### src/rtl/csa_nibble_sequencer.sv
// rtl/csa_nibble_sequencer.sv - 16-bit add/subtract sequenced as four nibbles through an external 4-bit carry-select adder
// Optional feature macro: CSA_SEQ_SUB_EN (enables two's-complement subtraction via op_sub).
module csa_nibble_sequencer (
  input  logic        clk,
  input  logic        rst,
  input  logic        start,
  input  logic        op_sub,
  input  logic [15:0] a_in,
  input  logic [15:0] b_in,
  output logic        busy,
  output logic        done,
  output logic [15:0] result,
  output logic        carry_out,
  output logic [3:0]  add_a,
  output logic [3:0]  add_b,
  output logic        add_cin,
  input  logic [3:0]  add_s,
  input  logic        add_cout
);

  typedef enum logic [1:0] {
    ST_IDLE = 2'd0,
    ST_RUN  = 2'd1,
    ST_DONE = 2'd2
  } state_e;

  state_e      state_q, state_d;
  logic [1:0]  idx_q, idx_d;
  logic        cr_q, cr_d;
  logic [15:0] a_q, a_d;
  logic [15:0] b_q, b_d;
  logic [15:0] result_q, result_d;
  logic        carry_q, carry_d;

  // Operand B and initial carry as captured at start; subtraction is A + ~B + 1.
  logic [15:0] b_load;
  logic        cr_load;

`ifdef CSA_SEQ_SUB_EN
  assign b_load  = op_sub ? ~b_in : b_in;
  assign cr_load = op_sub;
`else
  logic op_sub_unused;
  assign op_sub_unused = op_sub;
  assign b_load  = b_in;
  assign cr_load = 1'b0;
`endif

  // Current nibble of each latched operand, selected by the slice index.
  logic [3:0] a_slice, b_slice;
  logic [3:0] slice_lsb;

  assign slice_lsb = {idx_q, 2'b00};
  assign a_slice   = a_q[slice_lsb +: 4];
  assign b_slice   = b_q[slice_lsb +: 4];

  // Next-state and adder-drive logic; adder inputs are forced to zero outside RUN.
  always_comb begin
    state_d  = state_q;
    idx_d    = idx_q;
    cr_d     = cr_q;
    a_d      = a_q;
    b_d      = b_q;
    result_d = result_q;
    carry_d  = carry_q;
    add_a    = 4'd0;
    add_b    = 4'd0;
    add_cin  = 1'b0;

    case (state_q)
      ST_IDLE, ST_DONE: begin
        if (start) begin
          a_d     = a_in;
          b_d     = b_load;
          idx_d   = 2'd0;
          cr_d    = cr_load;
          state_d = ST_RUN;
        end else begin
          state_d = ST_IDLE;
        end
      end

      ST_RUN: begin
        // start is deliberately not looked at here: requests while busy are dropped.
        add_a   = a_slice;
        add_b   = b_slice;
        add_cin = cr_q;
        result_d[slice_lsb +: 4] = add_s;
        cr_d    = add_cout;
        idx_d   = idx_q + 2'd1;
        if (idx_q == 2'd3) begin
          carry_d = add_cout;
          state_d = ST_DONE;
        end
      end

      default: begin
        state_d = ST_IDLE;
      end
    endcase
  end

  // State register; reset clears everything the outside world can see and aborts any operation.
  always_ff @(posedge clk) begin
    if (rst) begin
      state_q  <= ST_IDLE;
      idx_q    <= 2'd0;
      cr_q     <= 1'b0;
      a_q      <= 16'd0;
      b_q      <= 16'd0;
      result_q <= 16'd0;
      carry_q  <= 1'b0;
    end else begin
      state_q  <= state_d;
      idx_q    <= idx_d;
      cr_q     <= cr_d;
      a_q      <= a_d;
      b_q      <= b_d;
      result_q <= result_d;
      carry_q  <= carry_d;
    end
  end

  assign busy      = (state_q == ST_RUN);
  assign done      = (state_q == ST_DONE);
  assign result    = result_q;
  assign carry_out = carry_q;

endmodule

### config.mk
export PLATFORM = asap7
export DESIGN_NAME = csa_nibble_sequencer
export DESIGN_NICKNAME = d
export VERILOG_FILES = /design/src/rtl/csa_nibble_sequencer.sv
export SDC_FILE = /design/constraint.sdc
export NUM_CORES = 1
export LEC_CHECK = 0
export ABC_AREA = 1
export BUFFER_PORTS_ARGS = -buffer_cell BUFx4_ASAP7_75t_R
export CORE_AREA = 1 1 8.7 10.8
export CORNER = TC
export DETAILED_ROUTE_END_ITERATION = 7
export DIE_AREA = 0 0 9.7 11.8
export GPL_TIMING_DRIVEN = 0
export PLACE_DENSITY = 0.89
export SYNTH_ARGS = -nofsm -noshare
export SYNTH_HDL_FRONTEND = slang
export SYNTH_SLANG_ARGS = --single-unit
### constraint.sdc
# times in ps, capacitances in fF
create_clock -name clk -period 470 [get_ports clk]
set_input_delay 0 -clock clk [delete_from_list [all_inputs] [get_ports clk]]
set_output_delay 0 -clock clk [all_outputs]
set_load 5 [all_outputs]
# Yosys cells after proc, flatten, opt, wreduce, memory -nomap -nowiden
# Index checks and enable logic that the tools add are counted.
# W data, S select, Z words.
dict set report totals {
  ff_bits 54
  inputBits 41
}
dict set report op_classes {
  add_sub_neg 2
  eq_ne 5
  shift 4
  mux 11
  n_reduce_logical 6
}
# operator count
set op_table {}
lappend op_table {{$shiftx A16 B5 Y4} 2}
lappend op_table {{$bwmux W16} 1}
lappend op_table {{$shift A4 B6 Y16 const A} 1}
lappend op_table {{$shiftx A4 B6 Y16} 1}
lappend op_table {{$mux W4} 2}
lappend op_table {{$pmux W2 S2} 2}
lappend op_table {{$neg A4 Y6} 1}
lappend op_table {{$reduce_and A2 Y1} 3}
lappend op_table {{$eq A2 B2 Y1 const B} 2}
lappend op_table {{$mux W2} 2}
lappend op_table {{$mux W1} 3}
lappend op_table {{$add A2 B1 Y2 const B} 1}
lappend op_table {{$eq A2 B1 Y1 const B} 1}
lappend op_table {{$logic_not A2 Y1} 1}
lappend op_table {{$ne A2 B1 Y1 const B} 1}
lappend op_table {{$ne A2 B2 Y1 const B} 1}
lappend op_table {{$pmux W1 S2} 1}
lappend op_table {{$reduce_bool A2 Y1} 1}
lappend op_table {{$reduce_or A2 Y1} 1}

# Longest topological paths before layout
# Gate-level depths: netlist of the first run.
dict set report logic_depth {
  word_depth 4
  ltp_mapped 6
  ltp_nobuf 4
}

# Worst setup path after synthesis of the first run
# OpenSTA, ideal clock, no wires.
dict set report synth_path {
  path_type {flip-flop to flip-flop}
  start {reg state_q[0]}
  end {reg idx_q[0]}
  t_arrival_ps 169.9
  t_required_ps 451.2
  path_slack_ps 281.3
  stages_incl_launch_ff 6
  cell_sequence {DFFHQNx1 -> NAND2x2 -> BUFx6f -> INVx2 -> OA21x2 -> NOR2x2}
}
dict set report synth_between {
  elab_chain_len 4
  elab_cells_between_ends 8
  cone_classes {3 x eq/ne; 1 x mux; 4 x reduce/logical}
}
# item line_no
set synth_rtl {}
lappend synth_rtl {{from (decl)} 27} ;# state_e state_q, state_d;
lappend synth_rtl {{from (signal assigned)} 114} ;# state_q <= state_d;
lappend synth_rtl {{$eq A2 B2 Y1 / $logic_not A2 Y1 (equally long branches)} 70} ;# case (state_q)
lappend synth_rtl {{$reduce_or A2 Y1} 70}
lappend synth_rtl {{$ne A2 B2 Y1 (no source line) / $reduce_bool A2 Y1 (equally long branches)} --}
lappend synth_rtl {{$reduce_and A2 Y1 (no source line)} --}
lappend synth_rtl {{to (signal assigned)} 115} ;# idx_q <= idx_d;
lappend synth_rtl {{to (decl)} 28} ;# logic [1:0] idx_q, idx_d;
# Several ways; a longest one is shown, not always the timed one.
# A chain may end at the register's enable or synchronous reset.

# Worst setup path after layout of the first run
dict set report layout_path {
  start {reg idx_q[0]}
  end {out add_a[0]}
}
dict set report layout_between {
  elab_chain_len 2
}
# item line_no
set layout_rtl {}
lappend layout_rtl {{$shiftx A16 B5 Y4} 54} ;# assign a_slice = a_q[slice_lsb +: 4];
lappend layout_rtl {{$mux W4} 70}
lappend layout_rtl {{to (decl)} 14} ;# output logic [3:0] add_a,
# Every way passes these cells.

==> flow_metrics.tcl, run 1 <==
set metrics [dict create \
    clkPwrFrac 0.176 \
    die_w_um 9.700 \
    syn_nets 340 \
    htree_num_levels 2 \
    tns_ps 0 \
    worst_pin_slew_ps 67.85 \
    drv_slew 0 \
    switchingPower_uw 97.18 \
    relSlewSlack 0.7880 \
    combPwrFrac 0.330 \
    crit_top_cell "BUFx12f" \
    wl_per_cell_um 1.646 \
    syn_inst 299 \
    port-buffer-count 66 \
    grt_pass1_wl_mm 1.526 \
    finalCriticalPeriod_ps 270.4 \
    rsz0062_at_grt "false" \
    critical_path.top_delay_family "buffers and inverters" \
    cellLeakagePower_uw 0.05852 \
    antenna_cells 0 \
    grtUsageTotal 0.1039 \
    die-area_sq_um 114.5 \
    drtPass1Iterations 3 \
    critPathLaunchType "flop" \
    io-pin-count 69 \
    fin_skew_ps 5.516 \
    p_int_uw 212.5 \
    grt-ovfl-total 0 \
    hold_viol 0 \
    cts_tree "built" \
    clkSinkCount 54 \
    min_path_type "input port to flop" \
    path_cells "BUFx12f, INVx8, BUFx12f, NOR2x1, OAI21x1, AOI21x1, BUFx4" \
    grt_pass1_vias 3266 \
    drt_iter0_markers 23 \
    drive_above_1_share 0.5364 \
    vdd_drop_max_uv 1483 \
    final_antenna_net_count 0 \
    post-place-ws_ps 271.3 \
    whs_ps 6.347 \
    crit_fanout 10 \
    synth_compound_area_frac 0.3305 \
    rows 36 \
    clock_latency_ps 58 \
    status "complete, no violations" \
    cts_setup_buffers 0 \
    setup_viol 0 \
    p_per_area_nw_per_um2 5110 \
    synthAdderAreaFrac 0 \
    routed_wl_um 910 \
    slowest_delay_ps 68 \
    synthSimpleGateAreaFrac 0.1846 \
    swShare 0.3138 \
    cts.path.max_buffers 2 \
    dp_cells 437 \
    area_growth_pct 40.06 \
    ys_seq_area_frac 0.3639 \
    cts-buffers-inserted 5 \
    seqPwrFrac 0.495 \
    synth-seq-cells 54 \
    grt_max_degree 15 \
    fin_crit_sh 0.5753 \
    avgSynthCellArea_sq_um 0.1447 \
    total_power_uw 309.7 \
    max_freq_mhz 3699 \
    syn_area_sq_um 43.27 \
    die_h_um 11.80 \
    drcViolationCount 0 \
    yosysWarnings 1 \
    cp_num_buf_inv 4 \
    slowest_stage "DFFHQNx1" \
    path_class "flop to output port" \
    final_net_count 523 \
    vias 3256 \
    drv_cap 0 \
    cts_root_buffer "BUFx2" \
    gp_congestion 0.5330 \
    via_per_inst 5.888 \
    setup_slack_ps 199.6 \
    synth.distinct_cells 23 \
    crit_arrival_ps 270 \
    cp_data_required_time_ps 470 \
    synth_xor_area_frac 0 \
    initial_core_util 0.5806 \
    cp-end-kind "output port" \
    path_clk_slew_ps 45 \
    core_sq_um 74.53 \
    fin_cells 553 \
    synth_comb_area_leader "compound AO/OA/AOI/OAI gates" \
    post-dp-hpwl_um 606.9 \
]
-- timing repair --
item                                   4_1_cts  5_1_grt
endpoints found under the hold margin       54       13
resized for setup                            0        0
hold buffers                               102        8
-- state kept, by name, indices dropped and copies added (netlist names) --
signal     count
a_q           16
b_q           16
result        16
idx_q          2
state_q        2
carry_out      1
cr_q           1
-- cells in the final DEF, fill, tap and decap left out, types with 2 or more instances in the layout --
cell	instances
NOR2x1	35
BUFx2	119
AOI21x1	59
BUFx6f	8
BUFx12f	7
BUFx3	4
NAND2x1	2
BUFx4f	3
INVx2	2
DFFHQNx1	54
NOR2x2	5
NAND3x1	20
INVx1	19
OA21x2	34
OAI21x1	33
NAND2x2	4
BUFx4	66
-- per-stage QoR --
| stage | utilization | area, sq um |
|---|---|---|
| 5_1_grt | 0.8132 | 60.61 |
| 4_1_cts | 0.8054 | 60.03 |
| 6_report | 0.8132 | 60.61 |
| 3_5_place_dp | 0.6991 | 52.11 |
| 2_1_floorplan | - | 43.27 |
| 3_3_place_gp | 0.6991 | 52.11 |
-- path summary, 6_finish.rpt --
kind	from	cells after the start	slack [ps]	to
max	idx_q[0]	7	200	add_a[0]
min	add_cout	5	6	cr_q
max reg2reg	state_q[0]	5	246	b_q[9]
min reg2reg	result[11]	3	62	result[11]
-- worst register-to-register path, stage delays in order (launching register included) --
cell and delay, ps:
DFFHQNx1 83, NAND2x2 32, BUFx6f 31, BUFx6f 25, OA21x2 25, BUFx2 18
-- synth_stat cells (all sizes together) --
cell type / instances / area (sq um)
NAND3: 20 / 3.208
NOR2: 40 / 3.791
DFFHQN: 54 / 15.75
BUF: 25 / 3.878
NAND2: 6 / 0.7582
AND3: 1 / 0.08748
OAI21: 33 / 3.849
OA21: 34 / 3.470
AND2: 1 / 0.1458
INV: 25 / 1.356
AOI21: 59 / 6.882
AO21: 1 / 0.1021
-- logic make-up (layout without fill, tap and decap cells) --
group / after synthesis / after routing
compound gates: 127 / 127
simple gates: 68 / 68
buf+inv: 50 / 232
flops: 54 / 54
-- power groups by stage --
stage               sequential, uW  combinational (uW)  clock (uW)
floorplan                      158                64.1           0
global placement               159                82.4           0
detailed placement             159                83.1           0
CTS                            153                99.6        55.0
global route                   154                 106        58.5
finish                         153                 102        54.4
-- metal layers --
metal	vias to the layer above	part of all wire	wire length [um]	global-route usage
M1	1358	-	-	-
M2	1727	0.34	307	0.1952
M3	136	0.56	512	0.2470
M4	35	0.065	59	0.02979
M5	0	0.034	31	0.02822
M6	0	0	0	0
M7	-	0	0	0
-- layout make-up --
cell class / count / area [sq um]
timing repair buffer: 176 / 14.76
inverter: 25 / 1.356
multi-input combinational: 195 / 22.29
clock buffer: 6 / 0.4811
fill: 304 / 13.92
tap: 72 / 2.100
sequential: 54 / 15.75
buffer: 25 / 3.878
No activity file was read; power rests on OpenSTA's default activity.
==> run 2: changes to the inputs <==
--- a/config.mk
+++ b/config.mk
@@ -7,12 +7,12 @@
 export LEC_CHECK = 0
 export ABC_AREA = 1
 export BUFFER_PORTS_ARGS = -buffer_cell BUFx4_ASAP7_75t_R
-export CORE_AREA = 1 1 8.7 10.8
+export CORE_AREA = 1 1 9.5 11.8
 export CORNER = TC
 export DETAILED_ROUTE_END_ITERATION = 7
-export DIE_AREA = 0 0 9.7 11.8
+export DIE_AREA = 0 0 10.5 12.8
 export GPL_TIMING_DRIVEN = 0
-export PLACE_DENSITY = 0.89
+export PLACE_DENSITY = 0.79
 export SYNTH_ARGS = -nofsm -noshare
 export SYNTH_HDL_FRONTEND = slang
 export SYNTH_SLANG_ARGS = --single-unit
==> constraint.sdc (replaced) <==
# times in ps, capacitances in fF
create_clock -name clk -period 230 [get_ports clk]
set_input_delay 0 -clock clk [delete_from_list [all_inputs] [get_ports clk]]
set_output_delay 0 -clock clk [all_outputs]
set_load 5 [all_outputs]
==> flow_metrics.tcl, run 2 (same netlist as run 1, synthesis figures left out) <==
set metrics [dict create \
    critPathLaunchType "flop" \
    io-pin-count 69 \
    final_cell_mix "BUFx2 (120), AOI21x1 (59), BUFx4 (57)" \
    wl_m3_um 503 \
    status "finished with violations" \
    core_sq_um 88.70 \
    final_antenna_net_count 0 \
    finalCriticalPeriod_ps 251.0 \
    cts.path.max_buffers 2 \
    rows 39 \
    routed_wl_um 906 \
    fin_skew_ps 7.183 \
    grt_max_degree 16 \
    fin_crit_sh 1.091 \
    drv_cap 0 \
    drt_iter0_markers 22 \
    grt_pass1_wl_mm 1.517 \
    min_path_type "input port to flop" \
    path_clk_slew_ps 47 \
    cts_root_buffer "BUFx2" \
    htree_num_levels 2 \
    cp_data_required_time_ps 230 \
    setup_slack_ps -20.97 \
    cp-end-kind "output port" \
    worst_pin_slew_ps 67.08 \
    drv_slew 0 \
    final_net_count 537 \
    total_power_uw 675.8 \
    die-area_sq_um 134.4 \
    path_class "flop to output port" \
    clkSinkCount 54 \
    gp_congestion 0.5263 \
    initial_core_util 0.4878 \
    antenna_cells 0 \
    dp_cells 443 \
    violations "negative setup slack" \
    max_freq_mhz 3985 \
    wl_per_cell_um 1.576 \
    drcViolationCount 0 \
    relSlewSlack 0.7904 \
    wl_m2_um 322 \
    final_common_cell "BUFx2" \
    grtUsageTotal 0.08567 \
    drive_above_1_share 0.5614 \
    cellLeakagePower_uw 0.06317 \
    setup_viol 8 \
    routed.top_layer "M5" \
    fill_cells 445 \
    grt_pass1_vias 3431 \
    vdd_drop_max_uv 3926 \
    cts-buffers-inserted 5 \
    fin_cells 575 \
    drtPass1Iterations 3 \
    port-buffer-count 66 \
    grt-ovfl-total 0 \
    die_h_um 12.80 \
    clock_latency_ps 58 \
    via_per_inst 5.746 \
    crit_arrival_ps 251 \
    hold_viol 0 \
    vias 3304 \
    p_per_area_nw_per_um2 10690 \
    post-dp-hpwl_um 627.2 \
    area_growth_pct 46.13 \
    rsz0062_at_grt "true" \
    wl_m4_um 62 \
    cts_tree "built" \
    crit_fanout 5 \
    die_w_um 10.50 \
]
[run 2: changes by cell type in the layout (fill, tap and decap cells not counted), moves of 2 or more]
| cell | change |
|---|---|
| BUFx4f | +2 |
| BUFx4 | -9 |
| NOR2x2 | +4 |
| NOR2x1 | -4 |
| BUFx6f | +10 |
| BUFx3 | +9 |
[run 2: worst max-delay path: stages (launching register included)]
cell and delay [ps]:
DFFHQNx1 61, BUFx12 33, INVx11 11, BUFx12f 19
NOR2x1 10, OAI21x1 17, AOI21x1 16, BUFx6f 22
[run 2: final timing paths]
check,startpoint,end,slack [ps],depth (start not counted)
hold / removal,add_cout,carry_out,5,5
setup reg to reg,state_q[0],a_q[5],4,6
hold reg to reg,result[0],result[0],62,3
setup / recovery,idx_q[0],add_a[2],-21,7
[run 2: per-layer routing]
| layer | up-vias | GRT usage |
|---|---|---|
| M3 | 144 | 0.2006 |
| M6 | 0 | 0 |
| M4 | 26 | 0.02590 |
| M7 | - | 0 |
| M2 | 1746 | 0.1680 |
| M5 | 0 | 0.01578 |
| M1 | 1388 | - |
[run 2: final cells by class]
| type | instances | area, sq um | area share |
|---|---|---|---|
| timing repair inverter | 1 | 0.08748 | 0.001383 |
| multi-input combinational | 195 | 22.53 | 0.3562 |
| timing repair buffer | 189 | 16.55 | 0.2617 |
| buffer | 25 | 3.878 | 0.06133 |
| sequential | 54 | 15.76 | 0.2493 |
| clock buffer | 8 | 0.7582 | 0.01199 |
| inverter | 25 | 1.400 | 0.02214 |
| tap | 78 | 2.274 | 0.03597 |
[run 2: stage by stage]
step	utilization	setup TNS (ps)	area [sq um]	hold WS, ps	setup WS (ps)
2_1_floorplan	-	0	43.27	9.994	41.30
3_3_place_gp	0.5894	0	52.28	29.62	32.62
3_5_place_dp	0.5894	0	52.28	29.96	31.73
4_1_cts	0.7028	-149.0	62.34	-36.75	-21.39
5_1_grt	0.7129	-230.5	63.23	3.231	-30.71
6_report	0.7129	-146.9	63.23	5.432	-20.97
[run 2: timing repair]
item	in CTS	in global routing
pin swaps	5	4
endpoints found under the setup margin	10	14
setup buffers	11	1
resized for setup	27	3
hold buffers	101	9
cloned	2	0
endpoints found under the hold margin	54	13
[run 2: power by group]
group | switching [uW] | total [uW] | internal, uW
logic | 106 | 224 | 118
registers | 15.2 | 313 | 298
clock network | 86.0 | 139 | 52.6
==> run 3: changes to the inputs <==
--- a/config.mk
+++ b/config.mk
@@ -7,12 +7,12 @@
 export LEC_CHECK = 0
 export ABC_AREA = 1
 export BUFFER_PORTS_ARGS = -buffer_cell BUFx4_ASAP7_75t_R
-export CORE_AREA = 1 1 9.5 11.8
+export CORE_AREA = 1 1 9 11.2
 export CORNER = TC
 export DETAILED_ROUTE_END_ITERATION = 7
-export DIE_AREA = 0 0 10.5 12.8
+export DIE_AREA = 0 0 10 12.2
 export GPL_TIMING_DRIVEN = 0
-export PLACE_DENSITY = 0.79
+export PLACE_DENSITY = 0.83
 export SYNTH_ARGS = -nofsm -noshare
 export SYNTH_HDL_FRONTEND = slang
 export SYNTH_SLANG_ARGS = --single-unit
==> constraint.sdc (replaced) <==
# times in ps, capacitances in fF
create_clock -name clk -period 264 [get_ports clk]
set_input_delay 0 -clock clk [delete_from_list [all_inputs] [get_ports clk]]
set_output_delay 0 -clock clk [all_outputs]
set_load 5 [all_outputs]
==> flow_metrics.tcl, run 3 (same netlist as run 1, synthesis figures left out) <==
set metrics [dict create \
    fill_cells 320 \
    cts_tree "built" \
    whs_ps 3.996 \
    swShare 0.3118 \
    crit_path_start "idx_q[0]" \
    die-area_sq_um 122.0 \
    p_per_area_nw_per_um2 9445 \
    p_int_uw 399.7 \
    seqPwrFrac 0.469 \
    multi_input_area_sq_um 22.35 \
    setup_viol 0 \
    hold_depth 5 \
    relSlewSlack 0.7854 \
    grt_max_degree 20 \
    clock_latency_ps 59 \
    cp_num_buf_inv 3 \
    clkSinkCount 54 \
    rows 37 \
    drt_iter0_markers 63 \
    max_freq_mhz 3925 \
    cp-end-kind "output port" \
    clkPwrFrac 0.212 \
    grt-ovfl-total 0 \
    slowest_delay_ps 62 \
    worst_pin_slew_ps 68.68 \
    vdd_drop_max_uv 3238 \
    seq_area_sq_um 15.76 \
    cts_root_buffer "BUFx2" \
    final_common_cell "BUFx2" \
    regToRegStartpoint "idx_q[0]" \
    cp_data_required_time_ps 264 \
    vias 3347 \
    die_w_um 10 \
    path_class "flop to output port" \
    io-pin-count 69 \
    routed_wl_um 944 \
    min_path_type "input port to flop" \
    grtUsagem2 0.1848 \
    fin_crit_sh 0.9651 \
    htree_num_levels 2 \
    switchingPower_uw 181.1 \
    drive_above_1_share 0.5481 \
    drv_cap 0 \
    finalCriticalPeriod_ps 254.8 \
    total_power_uw 580.9 \
    post-dp-hpwl_um 611.1 \
    grt_pass1_vias 3388 \
    critical_path.top_delay_family "buffers and inverters" \
    critical_path_depth 6 \
    grt.busiest_layer "M3" \
    cellLeakagePower_uw 0.05972 \
    gp_congestion 0.5430 \
    initial_core_util 0.5457 \
    crit_fanout 10 \
    combPwrFrac 0.319 \
    drcViolationCount 0 \
    final_net_count 529 \
    status "complete, no violations" \
    drv_slew 0 \
    die_h_um 12.20 \
    grt_pass1_wl_mm 1.558 \
    hold_start "add_cout" \
    grtUsageTotal 0.09958 \
    antenna_cells 0 \
    path_clk_slew_ps 46 \
    grtUsagem4 0.03355 \
    final_antenna_net_count 0 \
    via_per_inst 5.945 \
    dp_cells 439 \
    m3_usage 0.2333 \
    fin_skew_ps 5.188 \
    core_sq_um 79.30 \
    drtPass1Iterations 2 \
    wl_per_cell_um 1.677 \
    tns_ps 0 \
    hold_viol 0 \
    critPathLaunchType "flop" \
    fin_cells 563 \
    utilization 0.7755 \
    crit_arrival_ps 255 \
    slowest_stage "DFFHQNx1" \
    r2r_cells 7 \
    path_cells "BUFx12, BUFx12f, NOR2x1, OAI21x1, AOI21x1, BUFx4" \
    cts-buffers-inserted 5 \
    final_cell_mix "BUFx2 (120), BUFx4 (62), AOI21x1 (59)" \
    port-buffer-count 66 \
    area_growth_pct 42.12 \
    cts.path.max_buffers 2 \
]
## run 3: changes by cell type in the layout (fill, tap and decap cells not counted)
cell,delta
BUFx12f,-2
BUFx3,-3
BUFx4,+5
BUFx4f,+3
BUFx6f,-10
INVx11,-1
INVx13,+1
INVx4,-1
NOR2x1,+3
NOR2x2,-3
## run 3: repair_timing
action                     CTS  global route
setup endpoints to repair    8             8
setup buffers                1             7
cloned                       0             0
pin swaps                    0             4
resized for setup            3            10
hold endpoints to repair    54            13
hold buffers               102             8
## run 3: tightest hold or removal path, cell delays in order
cell and delay, ps:
BUFx2 15, BUFx4 24, BUFx2 21, NAND2x1 13, AOI21x1 10
## run 3: final cells by class
class                           count  area share
Buffer                             23     0.05642
Clock buffer                        8     0.01233
Inverter                           25     0.02323
Multi-Input combinational cell    195      0.3634
Sequential cell                    54      0.2563
Tap cell                           74     0.03509
Timing Repair Buffer              184      0.2532
## run 3: final timing paths
| kind | to | slack (ps) |
|---|---|---|
| worst max-delay path | add_b[3] | 9 |
| worst min-delay path | cr_q | 4 |
| worst max register to register | idx_q[1] | 35 |
| worst min register to register | carry_out | 62 |
## run 3: stage by stage
| stage | area [sq um] | setup WS [ps] |
|---|---|---|
| floorplan | 43.27 | 75.30 |
| global placement | 52.17 | 66.09 |
| detailed placement | 52.17 | 65.15 |
| CTS | 60.26 | 2.232 |
| global route | 61.50 | -1.024 |
| finish | 61.50 | 9.208 |
## run 3: power groups by stage
stage                     clock, uW  combinational, uW  sequential (uW)
after floorplan                   0                114              282
after global placement            0                147              283
after detailed placement          0                148              283
after CTS                       121                175              272
after global routing            130                193              273
final                           123                185              272
## run 3: metal layers
metal	share of wire	wire, um	vias up
M4	0.079	75	32
M3	0.56	524	160
M5	0.029	27	0
M1	-	-	1372
M2	0.34	317	1783
M6	0	0	0
M7	0	0	-
